### src/rtl/mult_booth.sv
// mult_booth -- sequential radix-2 Booth signed multiplier.
//
// One Booth iteration per clock. A start in IDLE latches the operands and
// runs WIDTH iterations; the 2*WIDTH-bit signed product is registered into
// {hi,lo} on the last iteration, and done pulses for one cycle afterwards.
//
// Optional feature macro: MULT_BOOTH_EARLY_ZERO_EN
//   When defined, a start with a zero operand skips the iteration phase and
//   completes immediately with a zero product. When undefined, zero operands
//   take the full iteration path with the same timing as any other operand.

module mult_booth #(
    parameter int WIDTH = 32
) (
    input  logic             clk,
    input  logic             reset,
    input  logic             start,
    input  logic [WIDTH-1:0] a,
    input  logic [WIDTH-1:0] b,
    output logic             busy,
    output logic             done,
    output logic [WIDTH-1:0] hi,
    output logic [WIDTH-1:0] lo
);

    // Iteration counter is sized to hold 0..WIDTH so it can never wrap
    // inside one operation.
    localparam int CNT_W = $clog2(WIDTH + 1);

    localparam logic [CNT_W-1:0] LAST_ITER = CNT_W'(WIDTH - 1);
    localparam logic [CNT_W-1:0] CNT_ONE   = CNT_W'(1);

    // FSM encoding.
    localparam logic [1:0] ST_IDLE = 2'd0;
    localparam logic [1:0] ST_RUN  = 2'd1;
    localparam logic [1:0] ST_DONE = 2'd2;

    // ------------------------------------------------------------------
    // State
    // ------------------------------------------------------------------
    logic [1:0]       state_q, state_d;
    logic [WIDTH-1:0] m_q,     m_d;      // latched multiplicand
    logic [WIDTH:0]   acc_q,   acc_d;    // accumulator, one guard bit
    logic [WIDTH-1:0] q_q,     q_d;      // multiplier / product low half
    logic             qm1_q,   qm1_d;    // Booth bit Q[-1]
    logic [CNT_W-1:0] cnt_q,   cnt_d;    // completed-iteration count
    logic [WIDTH-1:0] hi_q,    hi_d;     // last completed product, upper
    logic [WIDTH-1:0] lo_q,    lo_d;     // last completed product, lower

    // ------------------------------------------------------------------
    // Zero-operand shortcut qualifier
    // ------------------------------------------------------------------
    logic zero_op;

`ifdef MULT_BOOTH_EARLY_ZERO_EN
    assign zero_op = (a == '0) || (b == '0);
`else
    assign zero_op = 1'b0;
`endif

    // ------------------------------------------------------------------
    // Booth step datapath
    // ------------------------------------------------------------------
    // The multiplicand is sign-extended into a WIDTH+1 bit add/subtract so
    // that negating the most negative operand cannot overflow.
    logic [WIDTH:0]   m_ext;
    logic [WIDTH:0]   sum;
    logic [WIDTH:0]   acc_step;
    logic [WIDTH-1:0] q_step;
    logic             qm1_step;

    // One Booth iteration: conditional add/subtract, then arithmetic shift
    // of {ACC,Q,Q[-1]} right by one.
    always_comb begin
        m_ext = {m_q[WIDTH-1], m_q};
        unique case ({q_q[0], qm1_q})
            2'b01:   sum = acc_q + m_ext;
            2'b10:   sum = acc_q - m_ext;
            default: sum = acc_q;
        endcase
        acc_step = {sum[WIDTH], sum[WIDTH:1]};
        q_step   = {sum[0], q_q[WIDTH-1:1]};
        qm1_step = q_q[0];
    end

    // ------------------------------------------------------------------
    // Next-state logic
    // ------------------------------------------------------------------
    // FSM sequencing plus the datapath register updates for each state.
    always_comb begin
        // NOTE: every register holds by default so no path through this
        // block leaves a signal unassigned, which would infer a latch.
        state_d = state_q;
        m_d     = m_q;
        acc_d   = acc_q;
        q_d     = q_q;
        qm1_d   = qm1_q;
        cnt_d   = cnt_q;
        hi_d    = hi_q;
        lo_d    = lo_q;

        case (state_q)
            ST_IDLE: begin
                if (start) begin
                    if (zero_op) begin
                        // Product is trivially zero; complete right away.
                        hi_d    = '0;
                        lo_d    = '0;
                        state_d = ST_DONE;
                    end else begin
                        m_d     = a;
                        q_d     = b;
                        acc_d   = '0;
                        qm1_d   = 1'b0;
                        cnt_d   = '0;
                        state_d = ST_RUN;
                    end
                end
            end

            ST_RUN: begin
                acc_d = acc_step;
                q_d   = q_step;
                qm1_d = qm1_step;
                cnt_d = cnt_q + CNT_ONE;
                if (cnt_q == LAST_ITER) begin
                    // The true product fits in 2*WIDTH bits, so the guard
                    // bit of the accumulator is only a sign copy here.
                    hi_d    = acc_step[WIDTH-1:0];
                    lo_d    = q_step;
                    state_d = ST_DONE;
                end
            end

            ST_DONE: begin
                state_d = ST_IDLE;
            end

            default: begin
                state_d = ST_IDLE;
            end
        endcase
    end

    // ------------------------------------------------------------------
    // Registers
    // ------------------------------------------------------------------
    // State and datapath registers with asynchronous active-low clear.
    always_ff @(posedge clk or negedge reset) begin
        if (!reset) begin
            // NOTE: every register is cleared, including the operand and
            // accumulator state, so an aborted operation leaves no trace.
            state_q <= ST_IDLE;
            m_q     <= '0;
            acc_q   <= '0;
            q_q     <= '0;
            qm1_q   <= 1'b0;
            cnt_q   <= '0;
            hi_q    <= '0;
            lo_q    <= '0;
        end else begin
            // NOTE: non-blocking assignments so every register samples the
            // pre-edge values regardless of statement order.
            state_q <= state_d;
            m_q     <= m_d;
            acc_q   <= acc_d;
            q_q     <= q_d;
            qm1_q   <= qm1_d;
            cnt_q   <= cnt_d;
            hi_q    <= hi_d;
            lo_q    <= lo_d;
        end
    end

    // ------------------------------------------------------------------
    // Outputs
    // ------------------------------------------------------------------
    assign busy = (state_q == ST_RUN);
    assign done = (state_q == ST_DONE);
    assign hi   = hi_q;
    assign lo   = lo_q;

endmodule

### config.mk
export PLATFORM = asap7
export DESIGN_NAME = mult_booth
export DESIGN_NICKNAME = d
export VERILOG_FILES = /design/src/rtl/mult_booth.sv
export SDC_FILE = /design/constraint.sdc
export NUM_CORES = 1
export LEC_CHECK = 0
export ABC_AREA = 1
export ABC_CLOCK_PERIOD_IN_PS = 590
export BUFFER_PORTS_ARGS = -buffer_cell BUFx4_ASAP7_75t_R
export CELL_PAD_IN_SITES_DETAIL_PLACEMENT = 1
export CELL_PAD_IN_SITES_GLOBAL_PLACEMENT = 1
export CORE_MARGIN = 1
export CORE_UTILIZATION = 49
export CORNER = TC
export CTS_BUF_LIST = BUFx4_ASAP7_75t_R
export DETAILED_ROUTE_END_ITERATION = 7
export PLACE_DENSITY_LB_ADDON = 0.1
export SKIP_LAST_GASP = 1
export SLEW_MARGIN = 20
export SYNTH_ARGS = -nofsm -noshare
export SYNTH_HDL_FRONTEND = slang
export SYNTH_SLANG_ARGS = --single-unit
### constraint.sdc
# times in ps, capacitances in fF
create_clock -name clk -period 590 [get_ports clk]
set_input_delay 29.5 -clock clk [delete_from_list [all_inputs] [get_ports clk]]
set_output_delay 29.5 -clock clk [all_outputs]
set_load 2 [all_outputs]
==> results.yml, run 1 <==
cells_and_area:
  fin_util: 0.602
  num_antenna_cells: 0
  drive_above_1_share: 0.258
  final_nets: 1978
  area_growth_syn_to_layout_pct: 20.5
synth:
  synth_area_per_cell_um2: 0.125
  yosys.area.top_type_share: 0.345
  synth-async-reset-ratio: 1.00
  synth_ff_type: "DFFASRHQNx1"
  synthDistinctLibCells: 34
  synth_common_cells: "INVx1, DFFASRHQNx1, NOR2x1"
  netlist_instances: 1489
  synth_top_area_cell: "DFFASRHQNx1"
  seq_area_frac_synth: 0.345
  yosysWarnings: 1
  synth-seq-cells: 169
  netlist_area_um2: 186
  ys_top_cells_by_area: "DFFASRHQNx1, OAI21x1, NOR2x1, AO21x1, AOI21x1"
  yosysMostFrequentCell: "INVx1"
clock_tree:
  clk_latency_ps: 85
  clock-sinks: 169
  cts_buffers: 17
  cts_max_path_buffers: 2
  cts_root_buf: "BUFx4"
  cts_max_level: 4
  cts_tree: "done"
  clk_pin_slew_ps: 31
floorplan:
  die_h_um: 21.5
  die_w_um: 21.5
  io_pins: 133
  rows: 71
  core_area_um2: 372
  die_area_um2: 460
  start_util: 0.499
critical_path:
  cp_max_fo: 7
  reg2reg_depth: 18
  max_stage_delay_ps: 88
  cp_slowest_cell: "DFFASRHQNx1"
  r2r_start: "m_q[3]"
  worst_r2r_endpoint: "hi[28]"
  cp_cell_sequence: "NAND2x1, NOR2x2, NAND2x1, OAI21x1, NAND2x1, NOR2x1, AOI21x1, OAI21x1, NAND2x1, NOR2x1, AND2x2, NAND2x1, INVx1, NAND2x1, NAND3x1, NAND2x1, AOI21x1, AOI21x1"
  crit_type: "register to register"
  worstPathRequired_ps: 652
  cp-start-kind: "register"
  regToRegSetupSlack_ps: 27
  crit_top_cell: "NAND2x1"
  cp-end-kind: "register"
  worstPathArrival_ps: 625
timing:
  worst_pin_slew_ps: 238
  fin_skew_ps: 7.93
  maxSlewHeadroom: 0.257
  setup-violations-final: 0
  fin_crit_ps: 563
  hold_violations: 0
  fin_crit_sh: 0.954
  drv_slew: 0
  timing.fmax_mhz: 1780
min_path:
  holdCritPathClass: "primary input to register"
  worstHoldEndpoint: "q_q[15]"
  min_path_cells: 4
  hp-start: "b[15]"
routing:
  first_iter_violations: 295
  route.m3.wl_um: 2590
  num_vias: 14517
  routed_wirelength_um: 4820
  drcViolationCount: 0
  drt_pass1_iterations: 4
  wl_m2_um: 1720
  ant_nets: 0
  wl_per_cell_um: 2.33
  viasPerCell: 7.03
  m4_length_um: 350
global_route:
  grt_pass1_wl_um: 7400
  grt_pass1_vias: 13929
  gr-usage-all-layers: 0.128
  grt_start_max_net_pins: 102
  globalRoute.totalOverflow: 0
placed_design:
  dp_hpwl_um: 3560
  numPortBuffers: 132
  gp_congestion: 0.595
run:
  maxCapViolations: 0
status:
  status: "completed"
[sequential cells by signal (all words and copies together), names as in the netlist]
signal,flops
state_q,2
hi,32
cnt_q,6
acc_q,32
q_q,32
m_q,32
lo,32
qm1_q,1
[metrics by stage]
step	instance area, um^2	hold slack (ps)	worst slack, ps	std cells	TNS [ps]
after floorplan	193	8.34	59.3	1657	0
after global placement	208	58.0	36.6	1883	0
after detailed placement	208	57.8	25.6	1883	0
after CTS	221	0.0925	21.2	2041	0
after global routing	224	0.0920	-0.0975	2065	-0.0975
final	224	7.23	27.2	2065	0
[layer usage]
layer / vias to the layer above / part of all wire / global-route usage
M1: 5471 / - / -
M2: 8188 / 0.36 / 0.277
M3: 726 / 0.54 / 0.285
M4: 132 / 0.073 / 0.0246
M5: 0 / 0.031 / 0.0337
M6: 0 / 0 / 0
M7: - / 0 / 0
[critical path: cells and delay by family (launching register included)]
family          cells  cell delay, ps
buf+inv             1              13
compound gates      5             102
flops               1              88
simple gates       12             329
[cell usage in the layout, fill, tap and decap left out, types with 25 or more instances in the layout]
cell         Yosys  layout
OA21x2          29      29
INVx1          262     261
XOR2x2          31      31
TIEHIx1          1     169
NOR2x1         162     161
BUFx3            3      25
AOI21x1        106     106
DFFASRHQNx1    169     169
NAND2x1        132     132
AND2x2          37      37
AND3x1          25      25
AO21x1         158     157
BUFx4            0     149
AO32x1          29      29
NAND3x1         29      29
OAI21x1        143     143
BUFx2           72     147
[how the worst max path moves through the flow]
stage	start	endpoint	slack, ps
finish	m_q[3]	hi[28]	27
global route	m_q[3]	hi[28]	-0.1
CTS	m_q[1]	hi[28]	21
detailed placement	m_q[1]	acc_q[28]	26
global placement	m_q[1]	acc_q[28]	37
floorplan	m_q[1]	acc_q[28]	59
[cells by family (layout without fill, tap and decap cells)]
logic type | after synthesis | count (layout) | synth area share
and+or+nand+nor | 429 | 429 | 0.227
adders and majority gates | 1 | 1 | 0.00110
buffers and inverters | 343 | 609 | 0.0938
AOI/OAI and AO/OA | 499 | 499 | 0.292
other | 1 | 169 | 0.000236
xor gates and xnor gates | 47 | 47 | 0.0409
DFF | 169 | 169 | 0.345
[repair_timing]
action,in CTS,in global routing
endpoints found under the setup margin,0,7
setup buffers,0,1
resized for setup,0,1
hold buffers,126,21
endpoints found under the hold margin,132,21
[layout make-up]
type	count	area, um^2
clock buffers	17	1.74
clock inverters	15	2.87
fillers	2917	148
inverters	267	11.8
multi-input cells	976	104
flip-flops and latches	169	64.1
well taps	142	4.14
tie cells	169	7.39
repair buffers	310	27.5
Power of run 1 is not shown: default switching activity piles up to over one toggle a cycle in this logic, so the estimate is an artifact.
==> inputs of run 2 (changes only) <==
--- a/config.mk
+++ b/config.mk
@@ -7,11 +7,11 @@
 export LEC_CHECK = 0
 export ABC_AREA = 1
 export ABC_CLOCK_PERIOD_IN_PS = 590
-export BUFFER_PORTS_ARGS = -buffer_cell BUFx4_ASAP7_75t_R
+export BUFFER_PORTS_ARGS = -buffer_cell BUFx2_ASAP7_75t_R
 export CELL_PAD_IN_SITES_DETAIL_PLACEMENT = 1
 export CELL_PAD_IN_SITES_GLOBAL_PLACEMENT = 1
 export CORE_MARGIN = 1
-export CORE_UTILIZATION = 49
+export CORE_UTILIZATION = 30
 export CORNER = TC
 export CTS_BUF_LIST = BUFx4_ASAP7_75t_R
 export DETAILED_ROUTE_END_ITERATION = 7
==> run 2 against run 1 <==
Non-clock buffer count increased by 40. Sequential share of layout area grew 0.090 points. Clock skew hardly changed. Critical path type unchanged. Critical endpoint is now acc_q[31].
==> results.yml, run 2 (synthesis results as in run 1) <==
clock_tree:
  cts_max_path_buffers: 2
  clock-sinks: 169
  cts_root_buf: "BUFx4"
  clk_latency_ps: 88
  clk_pin_slew_ps: 29
  cts_buffers: 17
  cts_max_level: 4
  cts_tree: "done"
routing:
  viasPerCell: 6.73
  num_vias: 14445
  wl_m2_um: 2180
  ant_nets: 0
  m4_length_um: 224
  first_iter_violations: 200
  drcViolationCount: 0
  routed_wirelength_um: 5090
  route.m3.wl_um: 2530
  wl_per_cell_um: 2.37
  drt_pass1_iterations: 4
cells_and_area:
  final_nets: 2018
  drive_above_1_share: 0.275
  num_antenna_cells: 0
  final_area_um2: 223
  final_common_cell: "BUFx2"
  area_growth_syn_to_layout_pct: 20.1
  mostFrequentLayoutCells: "BUFx2, INVx1, DFFASRHQNx1, TIEHIx1, NOR2x1"
global_route:
  gr-usage-all-layers: 0.0865
  grt_pass1_wl_um: 7820
  grt_start_max_net_pins: 81
  globalRoute.totalOverflow: 0
  grt_pass1_vias: 14024
timing:
  timing.fmax_mhz: 1800
  rsz0062_at_grt: "no"
  drv_slew: 0
  worst_pin_slew_ps: 208
  hold_violations: 0
  fin_crit_sh: 0.939
  fin_hold_ws_ps: 11.9
  setup_tns_ps: 0
  fin_skew_ps: 7.96
  fin_crit_ps: 554
  setup-violations-final: 0
  maxSlewHeadroom: 0.349
floorplan:
  rows: 91
  core_area_um2: 610
  die_h_um: 26.9
  die_w_um: 26.9
  io_pins: 133
  die_area_um2: 722
  start_util: 0.304
critical_path:
  crit_type: "register to register"
  cp-start-kind: "register"
  cp_max_fo: 15
  cp-end-kind: "register"
  worstPathRequired_ps: 654
  worstPathArrival_ps: 618
placed_design:
  dp_hpwl_um: 3890
  gp_congestion: 0.563
  numPortBuffers: 132
  place_area_um2: 205
run:
  maxCapViolations: 0
status:
  status: "completed"
min_path:
  holdCritPathClass: "primary input to register"
run 2: changes by cell type in the layout (fill, tap and decap cells not counted), sizes merged:
cell | previous run | this run
BUF | 327 | 368
CKINVDC | 6 | 3
INV | 276 | 278
run 2: worst paths after layout:
check,start,to,slack (ps),cells after the start
max,qm1_q,acc_q[31],36,18
min,a[24],m_q[24],12,5
max reg2reg,qm1_q,acc_q[31],36,18
min reg2reg,hi[15],hi[15],57,1
max in group asynchronous,reset,q_q[3],502,5
min in group asynchronous,reset,hi[9],12,5
run 2: final cells by class:
type	count	area, um^2
Fill cell	3868	387
Multi-Input combinational cell	976	104
Sequential cell	169	64.1
Timing Repair Buffer	350	26.3
Inverter	267	11.8
Tie cell	169	7.39
Tap cell	182	5.31
Clock inverter	14	2.00
Clock buffer	18	1.84
run 2: timing repair:
| action | 4_1_cts | 5_1_grt |
|---|---|---|
| endpoints found under the hold margin | 144 | 19 |
| setup endpoints to repair | 0 | 15 |
| setup buffers | 0 | 6 |
| hold buffers | 166 | 19 |
run 2: through the flow:
stage	utilization	worst slack, ps	cells
CTS	0.362	11.5	2120
global route	0.365	1.27	2145
detailed placement	0.336	15.6	1922
global placement	0.336	26.6	1922
floorplan	-	59.3	1657
finish	0.365	36.0	2145
run 2: critical path: stages (launching register included):
cell	delay, ps
DFFASRHQNx1	70
INVx1	19
NOR2x1	28
BUFx3	45
AOI21x1	40
NOR2x2	33
NAND2x2	33
NOR2x1	26
AOI21x1	23
OAI21x1	27
NAND2x2	29
NOR2x1	21
NAND2x1	26
NOR2x2	21
NAND3x1	21
NAND3x1	13
NAND2x1	16
AOI21x1	16
OAI21x1	17
run 2: per-layer routing:
metal / GRT usage / share of wire / vias up
M1: - / - / 5552
M3: 0.177 / 0.50 / 458
M5: 0.0244 / 0.029 / 0
M2: 0.205 / 0.43 / 8316
M7: 0 / 0 / -
M6: 0 / 0 / 0
M4: 0.0153 / 0.044 / 119
Power of run 2 is left out for the same reason.
==> inputs of run 3 (changes only) <==
--- a/config.mk
+++ b/config.mk
@@ -10,6 +10,7 @@
 export BUFFER_PORTS_ARGS = -buffer_cell BUFx2_ASAP7_75t_R
 export CELL_PAD_IN_SITES_DETAIL_PLACEMENT = 1
 export CELL_PAD_IN_SITES_GLOBAL_PLACEMENT = 1
+export CORE_ASPECT_RATIO = 0.9
 export CORE_MARGIN = 1
 export CORE_UTILIZATION = 30
 export CORNER = TC
==> run 3 against run 2 <==
Setup slack worse by 3.5 ps. Global-route usage is 0.12 points higher. Critical path depth is 3 lower. Cell count is 1.4% higher. Hold slack worse by 1.1 ps. Sequential share of layout area is 0.15 points lower. Non-clock buffer count is 5 lower. First-iteration DRC count is 8.5% higher. Largest cell class unchanged. Cell area is 0.54% higher. Via count is 0.67% lower. Clock skew is 1.2 ps lower.
==> results.yml, run 3 (synthesis results as in run 1) <==
status:
  status: "completed"
routing:
  viasPerCell: 6.59
  routed_wirelength_um: 5100
  first_iter_violations: 217
  ant_nets: 0
  drt_pass1_iterations: 4
  drcViolationCount: 0
  num_vias: 14348
  wl_per_cell_um: 2.34
timing:
  setup_tns_ps: 0
  fin_crit_sh: 0.945
  rsz0062_at_grt: "no"
  maxSlewHeadroom: 0.310
  fin_skew_ps: 6.80
  drv_slew: 0
  timing.fmax_mhz: 1790
  worst_pin_slew_ps: 221
  hold_violations: 0
  fin_crit_ps: 558
  setup-violations-final: 0
clock_tree:
  cts_root_buf: "BUFx4"
  clock-sinks: 169
  cts_tree: "done"
  cts_max_path_buffers: 2
  cts_max_level: 4
  cts_buffers: 17
  clk_pin_slew_ps: 30
  clk_latency_ps: 86
cells_and_area:
  final_nets: 2013
  num_antenna_cells: 0
  fin_util: 0.365
  final_common_cell: "BUFx2"
  mostFrequentLayoutCells: "BUFx2, INVx1, DFFASRHQNx1, TIEHIx1, NOR2x1"
  area_growth_syn_to_layout_pct: 20.8
  drive_above_1_share: 0.273
global_route:
  grt_start_max_net_pins: 130
  grt_use_m3: 0.182
  grt_pass1_wl_um: 7810
  grtUsagem2: 0.205
  globalRoute.totalOverflow: 0
  use_m4: 0.0182
  gr-usage-all-layers: 0.0877
  grt_pass1_vias: 13959
  top_usage_layer: "M2"
run:
  maxCapViolations: 0
critical_path:
  cp-end-kind: "register"
  worstPathArrival_ps: 620
  cp_max_fo: 7
  worstPathRequired_ps: 653
  regToRegSetupSlack_ps: 32
  crit_type: "register to register"
  cp-start-kind: "register"
floorplan:
  die_w_um: 28.2
  die_h_um: 25.6
  die_area_um2: 722
  rows: 87
  io_pins: 133
  start_util: 0.302
  core_area_um2: 614
placed_design:
  gp_congestion: 0.565
  dp_hpwl_um: 3880
  numPortBuffers: 132
min_path:
  holdCritPathClass: "primary input to register"
==> run 3: cell count changes in the layout (fill, tap and decap cells not counted), moves of 2 or more <==
cell          previous run  this run
INVx2                   10         8
BUFx3                   30        25
BUFx2                  315       312
BUFx4                   18        21
INVx4                    1         3
INVx6                    3         1
CKINVDCx6p67             0         2
BUFx6f                   3         5
==> run 3: repair_timing <==
item                                   4_1_cts  5_1_grt
endpoints found under the hold margin      104       18
hold buffers                               171       10
setup endpoints to repair                    0       20
setup buffers                                0        9
resized for setup                            0        2
==> run 3: routing by layer <==
metal  wire length, um  share of wire
M5                 116          0.023
M4                 233          0.046
M7                   0              0
M6                   0              0
M3                2550           0.50
M2                2190           0.43
==> run 3: per-stage QoR <==
step,cell area (um^2),hold WS (ps),std cells,setup slack (ps)
2_1_floorplan,193,8.34,1657,59.3
3_3_place_gp,206,44.3,1953,24.6
3_5_place_dp,206,45.3,1953,17.6
4_1_cts,222,2.49,2156,10.9
5_1_grt,224,0.459,2176,2.61
6_report,224,10.8,2176,32.4
==> run 3: area by class of cell <==
class | instances | area (um^2)
clock inverters | 11 | 1.74
clock buffers | 21 | 2.14
fillers | 3872 | 390
flip-flops and latches | 169 | 64.1
multi-input cells | 976 | 104
inverters | 267 | 11.8
tie cells | 169 | 7.39
well taps | 218 | 6.36
repair buffers | 345 | 26.4
==> run 3: critical path: stages (launching register included) <==
cell	delay (ps)
DFFASRHQNx1	83
NAND2x2	34
NOR2x2	31
AOI21x1	30
BUFx3	37
NOR3x2	31
XOR2x2	43
XOR2x2	43
NAND2x1	24
NOR2x1	23
INVx1	13
OAI21x1	31
NOR2x1	25
XOR2x1	28
AO21x1	31
OAI22x1	16
==> run 3: worst paths after layout <==
check                      endpoint  startpoint  cells past startpoint
setup / recovery             hi[21]      m_q[1]                     15
hold / removal              m_q[11]       a[11]                      5
setup reg to reg             hi[21]      m_q[1]                     15
hold reg to reg              hi[12]      hi[12]                      1
max in group asynchronous   m_q[20]       reset                      7
min in group asynchronous    lo[28]       reset                      6
Power of run 3 is left out for the same reason.
